===== src/rtl/uart_tx.sv =====
// uart_tx: LSB-first UART transmitter behind a valid/ready input handshake.
// Optional macro UART_TX_BUFFER_EN adds a one-word holding register for gapless frames.
module uart_tx #(
    parameter int BAUD_RATE  = 9600,
    parameter int PARITY_BIT = 0,
    parameter int DATA_LEN   = 8,
    parameter int STOP_BIT   = 1,
    parameter int CLK_FREQ   = 50_000_000
) (
    input  logic                clk,
    input  logic                rst,
    input  logic [DATA_LEN-1:0] tx_data,
    input  logic                tx_valid,
    output logic                tx_ready,
    output logic                tx,
    output logic                tx_busy,
    output logic                tx_done
);

    localparam int HALF_RAW = CLK_FREQ / (2 * BAUD_RATE);
    localparam int HALF     = (HALF_RAW < 1) ? 1 : HALF_RAW;
    localparam int HCW      = (HALF > 1) ? $clog2(HALF) : 1;
    localparam int STOP_HB  = (STOP_BIT == 2) ? 4 : (STOP_BIT == 3) ? 3 : 2;
    localparam bit HAS_PAR  = (PARITY_BIT == 1) || (PARITY_BIT == 2);

    localparam logic [HCW-1:0] HCNT_MAX  = HCW'(HALF - 1);
    localparam logic [3:0]     LAST_BIT  = 4'(DATA_LEN - 1);
    localparam logic [1:0]     LAST_STOP = 2'(STOP_HB - 1);

    typedef enum logic [2:0] {
        S_IDLE   = 3'd0,
        S_START  = 3'd1,
        S_DATA   = 3'd2,
        S_PARITY = 3'd3,
        S_STOP   = 3'd4
    } state_t;

    state_t              state, state_n;
    logic [HCW-1:0]      hcnt, hcnt_n;
    logic [1:0]          hb, hb_n;
    logic [3:0]          bcnt, bcnt_n;
    logic [DATA_LEN-1:0] shreg, shreg_n;
    logic                par, par_n;
    logic                load, load_n;
    logic                done_q, done_n;
    logic                tx_q, tx_n;
    logic                accept;
    logic                bypass;
    logic                tick;

`ifdef UART_TX_BUFFER_EN
    logic [DATA_LEN-1:0] hold_q, hold_n;
    logic                hold_full, hold_full_n;
`endif

    function automatic logic par_of(input logic [DATA_LEN-1:0] d);
        return (PARITY_BIT == 1) ? ~^d : ^d;
    endfunction

`ifdef UART_TX_BUFFER_EN
    assign tx_ready = !hold_full;
`else
    assign tx_ready = (state == S_IDLE) && !load;
`endif

    // Idle with no word staged: an accepted word goes straight to the shifter.
    assign bypass = (state == S_IDLE) && !load;
    assign accept = tx_valid && tx_ready;
    assign tick   = (hcnt == HCNT_MAX);

    always_comb begin
        state_n = state;
        hcnt_n  = hcnt;
        hb_n    = hb;
        bcnt_n  = bcnt;
        shreg_n = shreg;
        par_n   = par;
        load_n  = load;
        done_n  = 1'b0;
`ifdef UART_TX_BUFFER_EN
        hold_n      = hold_q;
        hold_full_n = hold_full;
        if (accept && !bypass) begin
            hold_n      = tx_data;
            hold_full_n = 1'b1;
        end
`endif
        if (state != S_IDLE) begin
            hcnt_n = tick ? '0 : hcnt + HCW'(1);
            if (tick) begin
                hb_n = hb + 2'd1;
            end
        end

        case (state)
            S_IDLE: begin
                hcnt_n = '0;
                hb_n   = '0;
                bcnt_n = '0;
                if (load) begin
                    state_n = S_START;
                    load_n  = 1'b0;
                end else if (accept) begin
                    shreg_n = tx_data;
                    par_n   = par_of(tx_data);
                    load_n  = 1'b1;
                end
`ifdef UART_TX_BUFFER_EN
                else if (hold_full) begin
                    shreg_n     = hold_q;
                    par_n       = par_of(hold_q);
                    load_n      = 1'b1;
                    hold_full_n = 1'b0;
                end
`endif
            end
            S_START: begin
                if (tick && hb == 2'd1) begin
                    state_n = S_DATA;
                    hb_n    = '0;
                end
            end
            S_DATA: begin
                if (tick && hb == 2'd1) begin
                    hb_n    = '0;
                    shreg_n = shreg >> 1;
                    if (bcnt == LAST_BIT) begin
                        bcnt_n  = '0;
                        state_n = HAS_PAR ? S_PARITY : S_STOP;
                    end else begin
                        bcnt_n = bcnt + 4'd1;
                    end
                end
            end
            S_PARITY: begin
                if (tick && hb == 2'd1) begin
                    state_n = S_STOP;
                    hb_n    = '0;
                end
            end
            S_STOP: begin
                if (tick && hb == LAST_STOP) begin
                    hb_n   = '0;
                    done_n = 1'b1;
`ifdef UART_TX_BUFFER_EN
                    // Chain the held word so its start bit follows with no gap.
                    if (hold_full) begin
                        state_n     = S_START;
                        shreg_n     = hold_q;
                        par_n       = par_of(hold_q);
                        hold_full_n = 1'b0;
                    end else begin
                        state_n = S_IDLE;
                    end
`else
                    state_n = S_IDLE;
`endif
                end
            end
            default: begin
                state_n = S_IDLE;
                hcnt_n  = '0;
                hb_n    = '0;
                bcnt_n  = '0;
                load_n  = 1'b0;
            end
        endcase
    end

    // Line level is decoded from the next state so tx leaves a flop.
    always_comb begin
        tx_n = 1'b1;
        case (state_n)
            S_START:  tx_n = 1'b0;
            S_DATA:   tx_n = shreg_n[0];
            S_PARITY: tx_n = par_n;
            default:  tx_n = 1'b1;
        endcase
    end

    always_ff @(posedge clk or negedge rst) begin
        if (!rst) begin
            state  <= S_IDLE;
            hcnt   <= '0;
            hb     <= '0;
            bcnt   <= '0;
            shreg  <= '0;
            par    <= 1'b0;
            load   <= 1'b0;
            done_q <= 1'b0;
            tx_q   <= 1'b1;
        end else begin
            state  <= state_n;
            hcnt   <= hcnt_n;
            hb     <= hb_n;
            bcnt   <= bcnt_n;
            shreg  <= shreg_n;
            par    <= par_n;
            load   <= load_n;
            done_q <= done_n;
            tx_q   <= tx_n;
        end
    end

`ifdef UART_TX_BUFFER_EN
    always_ff @(posedge clk or negedge rst) begin
        if (!rst) begin
            hold_q    <= '0;
            hold_full <= 1'b0;
        end else begin
            hold_q    <= hold_n;
            hold_full <= hold_full_n;
        end
    end
`endif

    assign tx      = tx_q;
    assign tx_done = done_q;
    assign tx_busy = (state != S_IDLE);

endmodule


===== config.mk =====
export PLATFORM = ihp-sg13g2
export DESIGN_NAME = uart_tx
export DESIGN_NICKNAME = d
export VERILOG_FILES = /design/src/rtl/uart_tx.sv
export SDC_FILE = /design/constraint.sdc
export NUM_CORES = 1
export LEC_CHECK = 0
export BUFFER_PORTS_ARGS = -buffer_cell sg13g2_buf_4
export CORE_MARGIN = 20
export CORE_UTILIZATION = 35
export DETAILED_ROUTE_END_ITERATION = 7
export PLACE_DENSITY_LB_ADDON = 0.3
export SLEW_MARGIN = 20
export SYNTH_ARGS = -nofsm -noshare
export SYNTH_HDL_FRONTEND = slang
export SYNTH_SLANG_ARGS = --single-unit

===== constraint.sdc =====
create_clock -name clk -period 1.6 [get_ports clk]
set_input_delay 0.08 -clock clk [delete_from_list [all_inputs] [get_ports clk]]
set_output_delay 0.08 -clock clk [all_outputs]
set_load 0.05 [all_outputs]

===== ihp-sg13g2_excerpts/config.mk =====
# Excerpt of ihp-sg13g2/config.mk
# A value set with ?= is a default, which the design's own settings replace.
export DONT_USE_CELLS += \
sg13g2_lgcp_1 \
sg13g2_sighold \
sg13g2_slgcp_1 \
sg13g2_dfrbp_2
export IO_PLACER_V ?= Metal2
export IO_PLACER_H ?= Metal3
export MIN_ROUTING_LAYER    ?= Metal2
export MAX_ROUTING_LAYER    ?= Metal5

===== ihp-sg13g2_excerpts/tech.lef =====
# Excerpt of ihp-sg13g2/lef/sg13g2_tech.lef
LAYER Metal2
  TYPE ROUTING ;
  DIRECTION VERTICAL ;
  PITCH 0.48 ;
  WIDTH 0.20 ;
END Metal2
LAYER Metal3
  TYPE ROUTING ;
  DIRECTION HORIZONTAL ;
  PITCH 0.42 ;
  WIDTH 0.20 ;
END Metal3
LAYER Metal4
  TYPE ROUTING ;
  DIRECTION VERTICAL ;
  PITCH 0.48 ;
  WIDTH 0.20 ;
END Metal4
LAYER Metal5
  TYPE ROUTING ;
  DIRECTION HORIZONTAL ;
  PITCH 0.42 ;
  WIDTH 0.20 ;
END Metal5
# Excerpt of ihp-sg13g2/lef/sg13g2_stdcell.lef
SITE CoreSite
  CLASS CORE ;
  SIZE 0.48 BY 3.78 ;
END CoreSite

===== ihp-sg13g2_excerpts/setRC.tcl =====
# Excerpt of ihp-sg13g2/setRC.tcl
# Resistance in kohm and capacitance in pF, per um of wire. Final timing uses extracted values instead.
set_layer_rc -layer Metal2 -resistance 2.53519E-03 -capacitance 1.69121E-04
set_layer_rc -layer Metal3 -resistance 1.54329E-03 -capacitance 1.82832E-04
set_layer_rc -layer Metal4 -resistance 6.31424E-04 -capacitance 1.66454E-04
set_layer_rc -layer Metal5 -resistance 6.84051E-04 -capacitance 8.57431E-05
set_wire_rc -signal -resistance 2.07259E-03 -capacitance 1.73072E-04
set_wire_rc -clock -resistance 2.48603E-03 -capacitance 1.44812E-04

===== ihp-sg13g2_excerpts/cells.lib =====
/* Parts of the Liberty data used for synthesis and timing (excerpt, values as in the source).
   Cells: for some kinds of gate, the type with the most total area after synthesis (run 1). It also
   covers part of the worst setup path after layout (run 1). Some of that path's arcs have their
   delay table, with only the index points near the path's slews and loads. Where several tables fit
   an arc's edges, the slowest sets its delay; tables that set no delay on this path are left out.
   Everything else is left out. */
/* ihp-sg13g2/lib/sg13g2_stdcell_typ_1p20V_25C.lib */
library (sg13g2_stdcell_typ_1p20V_25C) {
  delay_model : table_lookup;
  capacitive_load_unit (1,pf);
  leakage_power_unit : "1pW";
  time_unit : "1ns";
  voltage_unit : "1V";
  input_threshold_pct_fall : 50;
  input_threshold_pct_rise : 50;
  nom_temperature : 25;
  nom_voltage : 1.2;
  output_threshold_pct_fall : 50;
  output_threshold_pct_rise : 50;
  slew_lower_threshold_pct_fall : 20;
  slew_lower_threshold_pct_rise : 20;
  slew_upper_threshold_pct_fall : 80;
  slew_upper_threshold_pct_rise : 80;
  operating_conditions (sg13g2_stdcell_typ_1p20V_25C) {
    process : 1;
    temperature : 25;
    voltage : 1.2;
  }
  lu_table_template (TIMING_DELAY_7x7ds1) {
    variable_1 : input_net_transition;
    variable_2 : total_output_net_capacitance;
  }
  cell (sg13g2_a21o_1) {
    area : 12.7008;
    pin (X) {
      direction : "output";
      function : "((A1*A2)+B1)";
      max_capacitance : 0.3;
      timing () {
        related_pin : "B1";
        timing_sense : positive_unate;
        timing_type : combinational;
        when : "(A1 * !A2)";
        cell_fall (TIMING_DELAY_7x7ds1) {
          index_1 ("0.0186, 0.0966");
          index_2 ("0.001, 0.0234");
          values ( \
            "0.0901402, 0.154753", \
            "0.12255, 0.187535" \
          );
        }
      }
    }
    pin (A1) {
      direction : "input";
      capacitance : 0.00271758;
      rise_capacitance : 0.00270998;
      fall_capacitance : 0.00272519;
    }
    pin (A2) {
      direction : "input";
      capacitance : 0.00280734;
      rise_capacitance : 0.00285139;
      fall_capacitance : 0.00276328;
    }
    pin (B1) {
      direction : "input";
      capacitance : 0.00263163;
      rise_capacitance : 0.00269596;
      fall_capacitance : 0.00256731;
    }
  }
  cell (sg13g2_dfrbpq_1) {
    area : 48.9888;
    cell_leakage_power : 510.516;
    pin (Q) {
      direction : "output";
      function : "IQ";
      max_capacitance : 0.3;
      timing () {
        related_pin : "CLK";
        timing_sense : non_unate;
        timing_type : rising_edge;
        cell_fall (TIMING_DELAY_7x7ds1) {
          index_1 ("0.0186, 0.0966");
          index_2 ("0.001, 0.0234, 0.039");
          values ( \
            "0.154285, 0.209118, 0.243731", \
            "0.191894, 0.246853, 0.281603" \
          );
        }
      }
    }
    pin (CLK) {
      direction : "input";
      capacitance : 0.00276968;
      rise_capacitance : 0.00296935;
      fall_capacitance : 0.00253673;
    }
    pin (D) {
      direction : "input";
      capacitance : 0.00141962;
      rise_capacitance : 0.00140953;
      fall_capacitance : 0.00142972;
    }
    pin (RESET_B) {
      direction : "input";
      capacitance : 0.00508666;
      rise_capacitance : 0.00509659;
      fall_capacitance : 0.00507838;
    }
    ff (IQ,IQN) {
      clear : "RESET_B'";
      clocked_on : "CLK";
      next_state : "D";
    }
  }
  cell (sg13g2_nand3b_1) {
    area : 12.7008;
    pin (Y) {
      direction : "output";
      function : "!(!A_N*B*C)";
      max_capacitance : 0.3;
      timing () {
        related_pin : "C";
        timing_sense : negative_unate;
        timing_type : combinational;
        cell_fall (TIMING_DELAY_7x7ds1) {
          index_1 ("0.0186, 0.0966, 0.174");
          index_2 ("0.001, 0.0234");
          values ( \
            "0.0602347, 0.196311", \
            "0.0852217, 0.226951", \
            "0.10193, 0.253028" \
          );
        }
      }
    }
    pin (A_N) {
      direction : "input";
      capacitance : 0.00222256;
      rise_capacitance : 0.00225252;
      fall_capacitance : 0.00219259;
    }
    pin (B) {
      direction : "input";
      capacitance : 0.00297309;
      rise_capacitance : 0.00307879;
      fall_capacitance : 0.00286738;
    }
    pin (C) {
      direction : "input";
      capacitance : 0.00298984;
      rise_capacitance : 0.00311115;
      fall_capacitance : 0.00286853;
    }
  }
  cell (sg13g2_nor2_1) {
    area : 7.2576;
    cell_leakage_power : 82.9235;
    pin (Y) {
      direction : "output";
      function : "!(A+B)";
      max_capacitance : 0.3;
    }
    pin (A) {
      direction : "input";
      capacitance : 0.00304068;
      rise_capacitance : 0.00301218;
      fall_capacitance : 0.00306918;
    }
    pin (B) {
      direction : "input";
      capacitance : 0.00291906;
      rise_capacitance : 0.00299277;
      fall_capacitance : 0.00284534;
    }
  }
  cell (sg13g2_nor4_2) {
    area : 21.7728;
    pin (Y) {
      direction : "output";
      function : "!(A+B+C+D)";
      max_capacitance : 0.6;
      timing () {
        related_pin : "A";
        timing_sense : negative_unate;
        timing_type : combinational;
        cell_rise (TIMING_DELAY_7x7ds1) {
          index_1 ("0.0186, 0.0966, 0.174, 0.3294, 0.6408");
          index_2 ("0.001, 0.0468, 0.078");
          values ( \
            "0.111204, 0.386114, 0.570494", \
            "0.13666, 0.41212, 0.597162", \
            "0.153314, 0.431654, 0.616906", \
            "0.175937, 0.465974, 0.651832", \
            "0.202236, 0.523651, 0.715443" \
          );
        }
      }
    }
    pin (A) {
      direction : "input";
      capacitance : 0.00575888;
      rise_capacitance : 0.00569235;
      fall_capacitance : 0.0058254;
    }
    pin (B) {
      direction : "input";
      capacitance : 0.00571716;
      rise_capacitance : 0.00569981;
      fall_capacitance : 0.0057345;
    }
    pin (C) {
      direction : "input";
      capacitance : 0.00567206;
      rise_capacitance : 0.00570015;
      fall_capacitance : 0.00564397;
    }
    pin (D) {
      direction : "input";
      capacitance : 0.00553397;
      rise_capacitance : 0.00571868;
      fall_capacitance : 0.00534926;
    }
  }
  cell (sg13g2_o21ai_1) {
    area : 9.072;
    cell_leakage_power : 126.64;
    pin (Y) {
      direction : "output";
      function : "!((A1+A2)*B1)";
      max_capacitance : 0.3;
    }
    pin (A1) {
      direction : "input";
      capacitance : 0.00337155;
      rise_capacitance : 0.00346418;
      fall_capacitance : 0.00327892;
    }
    pin (A2) {
      direction : "input";
      capacitance : 0.0033406;
      rise_capacitance : 0.00352754;
      fall_capacitance : 0.00315366;
    }
    pin (B1) {
      direction : "input";
      capacitance : 0.00320963;
      rise_capacitance : 0.00329962;
      fall_capacitance : 0.00311964;
    }
  }
  cell (sg13g2_xnor2_1) {
    area : 14.5152;
    cell_leakage_power : 194.767;
    pin (Y) {
      direction : "output";
      function : "!(A^B)";
      max_capacitance : 0.3;
    }
    pin (A) {
      direction : "input";
      capacitance : 0.00562179;
      rise_capacitance : 0.00565498;
      fall_capacitance : 0.0055886;
    }
    pin (B) {
      direction : "input";
      capacitance : 0.00508831;
      rise_capacitance : 0.00510961;
      fall_capacitance : 0.00506701;
    }
  }
}

-- The excerpt's cells in the synthesized netlist (run 1)
- instances and area (cell type ; count ; area of all instances (µm²)):
    dfrbpq_1 ; 33 ; 1616.6
    xnor2_1 ; 11 ; 159.7
    nor2_1 ; 21 ; 152.4
    o21ai_1 ; 14 ; 127.0
    nor4_2 ; 3 ; 65.3
    a21o_1 ; 3 ; 38.1
    nand3b_1 ; 2 ; 25.4
    other types (21) ; 96 ; 906.9
    total ; 183 ; 3091.4

-- Worst setup path after layout (run 1), arc by arc
With extracted wires. A load is pins plus wire; the timer also models wire resistance, so a delay can differ from the table's value at that load.
- path type: register to register
- launch clock arrival: 0.2280 ns
- arcs (cell type ; timing arc ; edge in and out ; input wire delay (ns) ; input slew (ns) ; fanout ; load capacitance (pF) ; cell delay (ns) ; arrival at the output (ns)):
    dfrbpq_1 ; CLK->Q ; rise->fall ; 0.0000 ; 0.0417 ; 4 ; 0.0208 ; 0.2140 ; 0.4419
    nor4_2 ; A->Y ; fall->rise ; 0.0001 ; 0.0716 ; 1 ; 0.0055 ; 0.1558 ; 0.5978
    nand3b_1 ; C->Y ; rise->fall ; 0.0001 ; 0.1145 ; 4 ; 0.0206 ; 0.2147 ; 0.8125
    nor4_2 ; A->Y ; fall->rise ; 0.0002 ; 0.1930 ; 8 ; 0.0364 ; 0.3720 ; 1.1846
    a21oi_1 ; A1->Y ; rise->fall ; 0.0004 ; 0.3530 ; 1 ; 0.0031 ; 0.1302 ; 1.3153
    a21o_1 ; B1->X ; fall->fall ; 0.0000 ; 0.0916 ; 1 ; 0.0067 ; 0.1370 ; 1.4524
    a21oi_2 ; A2->Y ; fall->rise ; 0.0001 ; 0.0378 ; 1 ; 0.0028 ; 0.0631 ; 1.5155
- arrival: 1.5155 ns
- data required time: 1.7049 ns
- setup slack: 0.1894 ns

==> results_dict.tcl, run 1 <==
set metrics [dict create \
    outcome "completed" \
    drv_fanout 0 \
    n_tap_cell 0 \
    ctsHoldBuffers 0 \
    endpoint_kind "flip-flop" \
    drive_gt1_share_pct 14.29 \
    grt_max_degree 9 \
    gp_congestion 0.4688 \
    ioPinCount 15 \
    r2r_slack_ns 0.19 \
    yosysWarnings 1 \
    antenna_cells 0 \
    vias 1295 \
    min_period_ns 1.411 \
    root_buffer "buf_4" \
    cpPeakStageDelay_ns 0.37 \
    cts_inserted_buffers 9 \
    path_common_cell "nor4_2" \
    synth_nets 194 \
    finalPower_mw 2.291 \
    worstSetupPathType "flip-flop to flip-flop" \
    cts_tree "done" \
    postCtsSetupBuffers 0 \
    start_util_pct 36.41 \
    crit_chain "nor4_2 > nand3b_1 > nor4_2 > a21oi_1 > a21o_1 > a21oi_2" \
    vias_per_cell 5.968 \
    clock.fmax_mhz 708.9 \
    post_cts_resized 0 \
    hold_viol 0 \
    totalWireLength_mm 4.864 \
    insertion_delay_ns 0.23 \
    synth.avg_cell_area_um2 16.89 \
    cts.path.max_buffers 2 \
    setup_viol 0 \
    io_buffers 14 \
    grt_overflow 0 \
    slew_viol_final 0 \
    final_nets 223 \
    initialDrtViolationCount 58 \
    ant_nets 0 \
    hp-class "primary input to flip-flop" \
    netlist_instances 183 \
    p_per_area_mw_per_mm2 656.8 \
    die_area_mm2 0.01795 \
    rsz0062_at_grt "false" \
    cp_max_fo 8 \
    seq_area_frac_synth_pct 52.29 \
    fin_crit_sh_pct 88.17 \
    antenna_found_initial 0 \
    drc 0 \
    ir_drop_mv 4.834 \
    synth.distinct_cells 28 \
    slowest_stage "nor4_2" \
    cp.arrival_ns 1.52 \
    hpwl_mm 3.504 \
    fill_cells 544 \
    placedCellCount 201 \
    grt_usage_pct 4.061 \
    die_y_um 134.0 \
    htree_num_levels 3 \
    area_delta_synth_final_pct 12.79 \
    worst_pin_slew_ns 0.3530 \
    relSlewSlack_pct 85.92 \
    cap_violations 0 \
    drt-wirelength-per-cell_um 22.41 \
    synth_area_mm2 0.003092 \
    fin_skew_ns 0.005382 \
    setup_tns_ns 0 \
    rows 24 \
    critPathLaunchType "flip-flop" \
    ys_ff_latch 33 \
    grt_pass1_wl_mm 7.927 \
    grt_pass1_vias 1365 \
    core_area_mm2 0.008491 \
    crit_required_ns 1.70 \
    clk_pin_slew_worst_paths_ns 0.04 \
    p_leak_nw 323.8 \
    drt_first_pass_iters 4 \
    fin_cells 217 \
    die_w_um 134.0 \
    cts.sinks 33 \
]
-- worst paths after layout --
path / from / to / depth (start not counted)
max: hcnt[2] / tx / 6
min: tx_data[7] / shreg[7] / 3
max reg2reg: hcnt[2] / tx / 6
min reg2reg: hb[1] / hb[1] / 2
max in group asynchronous: rst / hcnt[7] / 2
min in group asynchronous: rst / hb[1] / 1
-- layout make-up --
cell class                 count  area (µm²)  area share (%)
clock inverter                 7       38.10           1.093
clock buffer                   9       130.6           3.746
inverter                      14       76.20           2.185
multi-input combinational    130        1350           38.71
sequential                    33        1617           46.36
timing repair buffer          24       275.8           7.908
-- sequential cells by signal (all words and copies together) (netlist names) --
signal and cells:
state 3, bcnt 4, tx 1, par 1
hcnt 12, hb 2, load 1, tx_done 1
shreg 8
-- critical path: cells and delay by family (launching register included) --
kind             cells  cell delay [ns]
AO/OA/AOI/OAI        3             0.33
AND/OR/NAND/NOR      3             0.74
flip-flops           1             0.21
-- cell usage after synthesis, drive strengths merged --
| cell | n | area share [%] |
|---|---|---|
| xor2 | 9 | 4.2 |
| or4 | 1 | 0.53 |
| a22oi | 9 | 3.2 |
| buf | 6 | 1.9 |
| nand3b | 2 | 0.82 |
| and4 | 2 | 1.0 |
| nand4 | 4 | 1.4 |
| a21oi | 7 | 2.2 |
| nor3 | 3 | 0.88 |
| or3 | 1 | 0.41 |
| dfrbpq | 33 | 52 |
| nor4 | 5 | 2.8 |
| inv | 14 | 2.5 |
| nand2 | 14 | 3.3 |
| a21o | 3 | 1.2 |
| nand2b | 4 | 1.2 |
| nor2 | 21 | 4.9 |
| or2 | 4 | 1.2 |
| o21ai | 14 | 4.1 |
| nand3 | 7 | 2.1 |
| and2 | 4 | 1.2 |
| nor2b | 5 | 1.5 |
| xnor2 | 11 | 5.2 |
-- report_power, final --
| group | internal, mW | total [mW] | switching, mW |
|---|---|---|---|
| combinational | 0.179 | 0.405 | 0.226 |
| sequential | 1.37 | 1.46 | 0.0883 |
| clock | 0.219 | 0.423 | 0.204 |
-- kinds of logic after synthesis --
| logic type | synth area share (%) |
|---|---|
| AOI/OAI and AO/OA | 10.73 |
| xor gates and xnor gates | 9.391 |
| buffers and inverters | 4.402 |
| DFF | 52.29 |
| and+or+nand+nor | 23.18 |
-- metal layers --
metal	track usage, %	wire length [µm]	part of all wire [%]	vias up
Metal5	0	0	0	-
Metal4	0	60	1.2	0
Metal2	10.12	2648	54	580
Metal3	6.571	2154	44	8
Metal1	-	-	-	707
-- per-stage QoR --
step | hold slack [ns] | utilization [%] | instance area [µm²] | setup slack, ns
after global placement | 0.2472 | 39.08 | 3319 | 0.2371
after floorplan | 0.1756 | - | 3103 | 0.2188
after CTS | 0.01639 | 41.07 | 3487 | 0.1904
after global routing | 0.001891 | 41.07 | 3487 | 0.08628
final | 0.02812 | 41.07 | 3487 | 0.1894
after detailed placement | 0.2574 | 39.08 | 3319 | 0.2065
-- cells in the final DEF (no fill, tap or decap), types with 2 or more instances in the layout --
cell type / instances
nand3b_1: 2
dfrbpq_1: 33
nand2_1: 14
buf_1: 10
a21o_1: 3
nand2b_1: 4
inv_1: 21
buf_4: 23
xnor2_1: 11
a21oi_1: 6
nor3_1: 3
and2_1: 4
xor2_1: 9
nor2_1: 21
a22oi_1: 9
or2_1: 3
nor2b_1: 5
nor4_2: 4
nand4_1: 4
nand3_1: 7
o21ai_1: 14
(Power assumes the default switching activity.)
==> run 2: changes to the inputs <==
- RECOVER_POWER: default -> 100
==> results_dict.tcl, run 2 (same netlist as run 1, synthesis figures left out) <==
set metrics [dict create \
    outcome "completed" \
    ioPinCount 15 \
    cp_max_fo 8 \
    htree_num_levels 3 \
    seqPwrFrac_pct 64.3 \
    antenna_found_initial 0 \
    totalWireLength_mm 4.871 \
    ant_nets 0 \
    fin_skew_ns 0.005397 \
    cts.path.max_buffers 2 \
    rsz0062_at_grt "false" \
    vias 1299 \
    clk_pin_slew_worst_paths_ns 0.04 \
    path_common_cell "nor4_2" \
    drc 0 \
    clock.fmax_mhz 718.9 \
    vias_per_cell 5.986 \
    grt_pass1_wl_mm 7.927 \
    p_sw_share_pct 22.70 \
    seqCellArea_mm2 0.001617 \
    gp_congestion 0.4688 \
    p_switching_mw 0.5155 \
    root_buffer "buf_4" \
    grt_pass1_vias 1365 \
    intPower_mw 1.755 \
    finalPower_mw 2.271 \
    n_tap_cell 0 \
    slowest_stage "nor4_2" \
    final_nets 223 \
    cpPeakStageDelay_ns 0.37 \
    combPwrFrac_pct 17.0 \
    crit_required_ns 1.71 \
    p_per_area_mw_per_mm2 662.2 \
    cap_violations 0 \
    setup_tns_ns 0 \
    pwr-share-clk_pct 18.7 \
    grt_max_degree 9 \
    antenna_cells 0 \
    top_register "hcnt" \
    start_util_pct 36.41 \
    ir_drop_mv 4.834 \
    drt-wirelength-per-cell_um 22.45 \
    endpoint_kind "flip-flop" \
    initialDrtViolationCount 65 \
    cts.sinks 33 \
    core_area_mm2 0.008491 \
    min_period_ns 1.391 \
    layout_common_cells "dfrbpq_1 (33), inv_1 (21), nor2_1 (21)" \
    slew_viol_final 0 \
    crit_chain "nor4_2 > nand3b_1 > nor4_2 > a21oi_1 > a21o_1 > a21oi_2" \
    grt_overflow 0 \
    p_leak_nw 325.6 \
    setup_viol 0 \
    critPathLaunchType "flip-flop" \
    grt_usage_pct 4.061 \
    drt_first_pass_iters 4 \
    largest_reg_flops 12 \
    area_delta_synth_final_pct 10.92 \
    insertion_delay_ns 0.23 \
    fin_crit_sh_pct 86.93 \
    layout_commonest_cell "dfrbpq_1" \
    worst_pin_slew_ns 0.3523 \
    io_buffers 14 \
    die_y_um 134.0 \
    rows 24 \
    hpwl_mm 3.504 \
    fin_hold_ws_ns 0.02686 \
    cts_tree "done" \
    multi_input_area_mm2 0.001328 \
    die_w_um 134.0 \
    cts_inserted_buffers 9 \
    hp-class "primary input to flip-flop" \
    relSlewSlack_pct 85.95 \
    drive_gt1_share_pct 11.06 \
    postCtsSetupBuffers 0 \
    fin_area_mm2 0.003429 \
    drv_fanout 0 \
    hold_viol 0 \
    ctsHoldBuffers 0 \
    fill_cells 549 \
    cp.arrival_ns 1.50 \
    worstSetupPathType "flip-flop to flip-flop" \
    post_cts_resized 0 \
    die_area_mm2 0.01795 \
    reg.largest.list "hcnt (12), shreg (8), bcnt (4)" \
    place_area_mm2 0.003319 \
]
==> run 2: cell types whose count changed in the layout (fill, tap and decap cells not counted) <==
cell | previous run | this run
nor4_1 | 1 | 3
buf_1 | 10 | 15
buf_4 | 23 | 18
nor4_2 | 4 | 2
==> run 2: stage by stage <==
stage               setup WS, ns  util, %  instances
global placement          0.2371    39.08        201
detailed placement        0.2065    39.08        201
floorplan                 0.2188        -        183
CTS                       0.1904    41.07        217
finish                    0.2091    40.38        217
global route             0.07090    40.38        217
==> run 2: path summary, 6_finish.rpt <==
| kind | endpoint | slack [ns] | from | depth (start not counted) |
|---|---|---|---|---|
| min | shreg[7] | 0.03 | tx_data[7] | 3 |
| min reg2reg | hb[1] | 0.28 | hb[1] | 2 |
| min in group asynchronous | hb[1] | 0.19 | rst | 1 |
| max in group asynchronous | hcnt[3] | 1.13 | rst | 2 |
| max | tx | 0.21 | hcnt[2] | 6 |
| max reg2reg | tx | 0.21 | hcnt[2] | 6 |
==> run 2: area by class of cell <==
class	instances	share of cell area (%)
timing repair buffer	24	6.984
clock inverter	7	1.111
sequential	33	47.14
multi-input combinational	130	38.73
clock buffer	9	3.810
inverter	14	2.222
==> run 2: power by group through the flow <==
stage | clock network [mW] | logic, mW | registers (mW)
global placement | 0 | 0.406 | 1.47
CTS | 0.435 | 0.414 | 1.46
detailed placement | 0 | 0.406 | 1.48
finish | 0.424 | 0.386 | 1.46
floorplan | 0 | 0.304 | 1.45
global route | 0.467 | 0.433 | 1.48
==> run 2: critical path: cells and delay by family, from the launching register on <==
family,cells,cell delay [ns]
flops,1,0.21
simple gates,3,0.73
compound gates,3,0.33
==> run 2: layer usage <==
layer	up-vias	global-route usage [%]	wire, µm
Metal1	706	-	-
Metal2	584	10.12	2657
Metal3	9	6.571	2167
Metal4	0	0	46
Metal5	-	0	0
==> run 3: changes to the inputs <==
- ABC_AREA: default -> 1
- MAX_ROUTING_LAYER: default -> Metal4
- SETUP_SLACK_MARGIN: default -> 0.4
==> results_dict.tcl, run 3 <==
set metrics [dict create \
    outcome "completed" \
    grt_overflow 0 \
    fin_crit_sh_pct 79.44 \
    vias_per_cell 5.612 \
    hpwl_mm 3.533 \
    synth.avg_cell_area_um2 15.30 \
    ioPinCount 15 \
    min_period_ns 1.271 \
    drc 0 \
    synth.distinct_cells 24 \
    setup_tns_ns 0 \
    crit_chain "inv_1 > nor3_1 > nor2_1 > nand2_1 > inv_1 > nor2_1 > inv_1 > nor3_1" \
    cp_max_fo 8 \
    ctsHoldBuffers 0 \
    place_area_mm2 0.003253 \
    fin_skew_ns 0.004729 \
    htree_num_levels 3 \
    synth_nets 206 \
    netlist_top_cells_count "nand2_1 (34), dfrbpq_1 (33), nor2_1 (27)" \
    endpoint_kind "flip-flop" \
    io_buffers 14 \
    grt_usage_pct 5.446 \
    reg.largest.list "hcnt (12), shreg (8), bcnt (4)" \
    core_area_mm2 0.007971 \
    drt-wirelength-per-cell_um 19.92 \
    p_per_area_mw_per_mm2 450.2 \
    cpPeakStageDelay_ns 0.21 \
    synth_top_area_cell "dfrbpq_1" \
    crit_required_ns 1.69 \
    antenna_cells 0 \
    cts_inserted_buffers 9 \
    top_register "hcnt" \
    totalWireLength_mm 4.821 \
    slew_viol_final 0 \
    setup_viol 0 \
    cts.sinks 33 \
    fill_cells 489 \
    die_y_um 132.3 \
    ys_ff_latch 33 \
    layout_commonest_cell "nand2_1" \
    ant_nets 0 \
    yosysWarnings 1 \
    insertion_delay_ns 0.22 \
    fin_cells 242 \
    n_tap_cell 0 \
    fin_hold_ws_ns 0.04788 \
    hp-class "primary input to flip-flop" \
    fin_area_mm2 0.003484 \
    die_w_um 132.3 \
    antenna_found_initial 0 \
    grt_max_degree 9 \
    die_area_mm2 0.01751 \
    cts.path.max_buffers 2 \
    drive_gt1_share_pct 16.53 \
    placedCellCount 216 \
    yosysMostFrequentCell "nand2_1" \
    worst_pin_slew_ns 0.2541 \
    rsz0062_at_grt "true" \
    clk_pin_slew_worst_paths_ns 0.04 \
    ir_drop_mv 2.871 \
    synth_area_mm2 0.002983 \
    gp_congestion 0.5715 \
    slowest_stage "dfrbpq_1" \
    synthFlopType "dfrbpq_1" \
    critPathLaunchType "flip-flop" \
    drt_first_pass_iters 4 \
    hold_viol 0 \
    cts_tree "done" \
    netlist_instances 195 \
    root_buffer "buf_4" \
    grt_pass1_vias 1341 \
    cap_violations 0 \
    clock.fmax_mhz 786.8 \
    rows 23 \
    worstSetupPathType "flip-flop to flip-flop" \
    synthTopCellsByArea "dfrbpq_1 (54%), nand2_1 (8.3%), nor2_1 (6.6%)" \
    start_util_pct 37.42 \
    drv_fanout 0 \
    largest_reg_flops 12 \
    grt_pass1_wl_mm 7.466 \
    path_common_cell "inv_1" \
    area_delta_synth_final_pct 16.79 \
    p_leak_nw 296.3 \
    seq_area_frac_synth_pct 54.20 \
    vias 1358 \
    initialDrtViolationCount 65 \
    final_nets 248 \
    yosysTopAreaCellShare_pct 54.20 \
    layout_common_cells "nand2_1 (35), inv_1 (28), dfrbpq_1 (27)" \
    relSlewSlack_pct 89.87 \
    cp.arrival_ns 1.36 \
]
## run 3: area by class of cell
type	count	area [µm²]	share of cell area, %
sequential	33	1628	46.72
multi-input combinational	135	1219	35.00
clock buffer	9	130.6	3.750
inverter	27	161.5	4.635
timing repair buffer	31	306.6	8.802
clock inverter	7	38.10	1.094
## run 3: logic make-up (layout without fill, tap and decap cells)
logic type | count (synthesis) | count (layout) | share of synthesized area, %
AO/OA/AOI/OAI | 18 | 18 | 6.014
XOR/XNOR | 7 | 7 | 3.407
buffers and inverters | 27 | 74 | 5.292
flip-flops | 33 | 33 | 54.20
AND/OR/NAND/NOR | 110 | 110 | 31.09
## run 3: worst paths after layout
kind | startpoint | to | slack (ns) | cells past startpoint
min in group asynchronous | rst | shreg[2] | 0.15 | 1
setup / recovery | state[2] | hcnt[5] | 0.33 | 8
setup reg to reg | state[2] | hcnt[5] | 0.33 | 8
hold / removal | tx_data[7] | shreg[7] | 0.05 | 3
max in group asynchronous | rst | bcnt[0] | 0.96 | 3
hold reg to reg | bcnt[3] | bcnt[3] | 0.28 | 1
## run 3: routing by layer
metal / global-route usage [%] / part of all wire [%] / routed length [µm] / vias up
Metal1: - / - / - / 745
Metal4: 0 / 1.3 / 64 / 0
Metal2: 10.44 / 57 / 2750 / 605
Metal3: 5.786 / 42 / 2006 / 8
Metal5: - / 0 / 0 / -
## run 3: power breakdown
group	switching (mW)	internal (mW)	total [mW]
Clock	0.208	0.219	0.427
Combinational	0.0237	0.0217	0.0455
Sequential	0	1.10	1.10
Total	0.232	1.34	1.57
## run 3: what timing repair did
item                                    in CTS  in global routing
setup buffers                                0                 10
pin swaps                                    0                  6
endpoints found under the setup margin      14                 20
endpoints found under the hold margin        0                  0
resized for setup                            4                 11
## run 3: critical path: cells and delay by family, from the launching register on
kind,cells,cell delay (ns)
buffers and inverters,3,0.31
DFF,1,0.21
and+or+nand+nor,5,0.62
## run 3: through the flow
stage / util, % / total power, mW / setup slack [ns]
global placement: 40.81 / 1.156 / 0.3854
global route: 43.71 / 1.621 / 0.1974
finish: 43.71 / 1.568 / 0.3290
floorplan: - / 1.126 / 0.06966
CTS: 43.16 / 1.581 / 0.4164
detailed placement: 40.81 / 1.156 / 0.3746
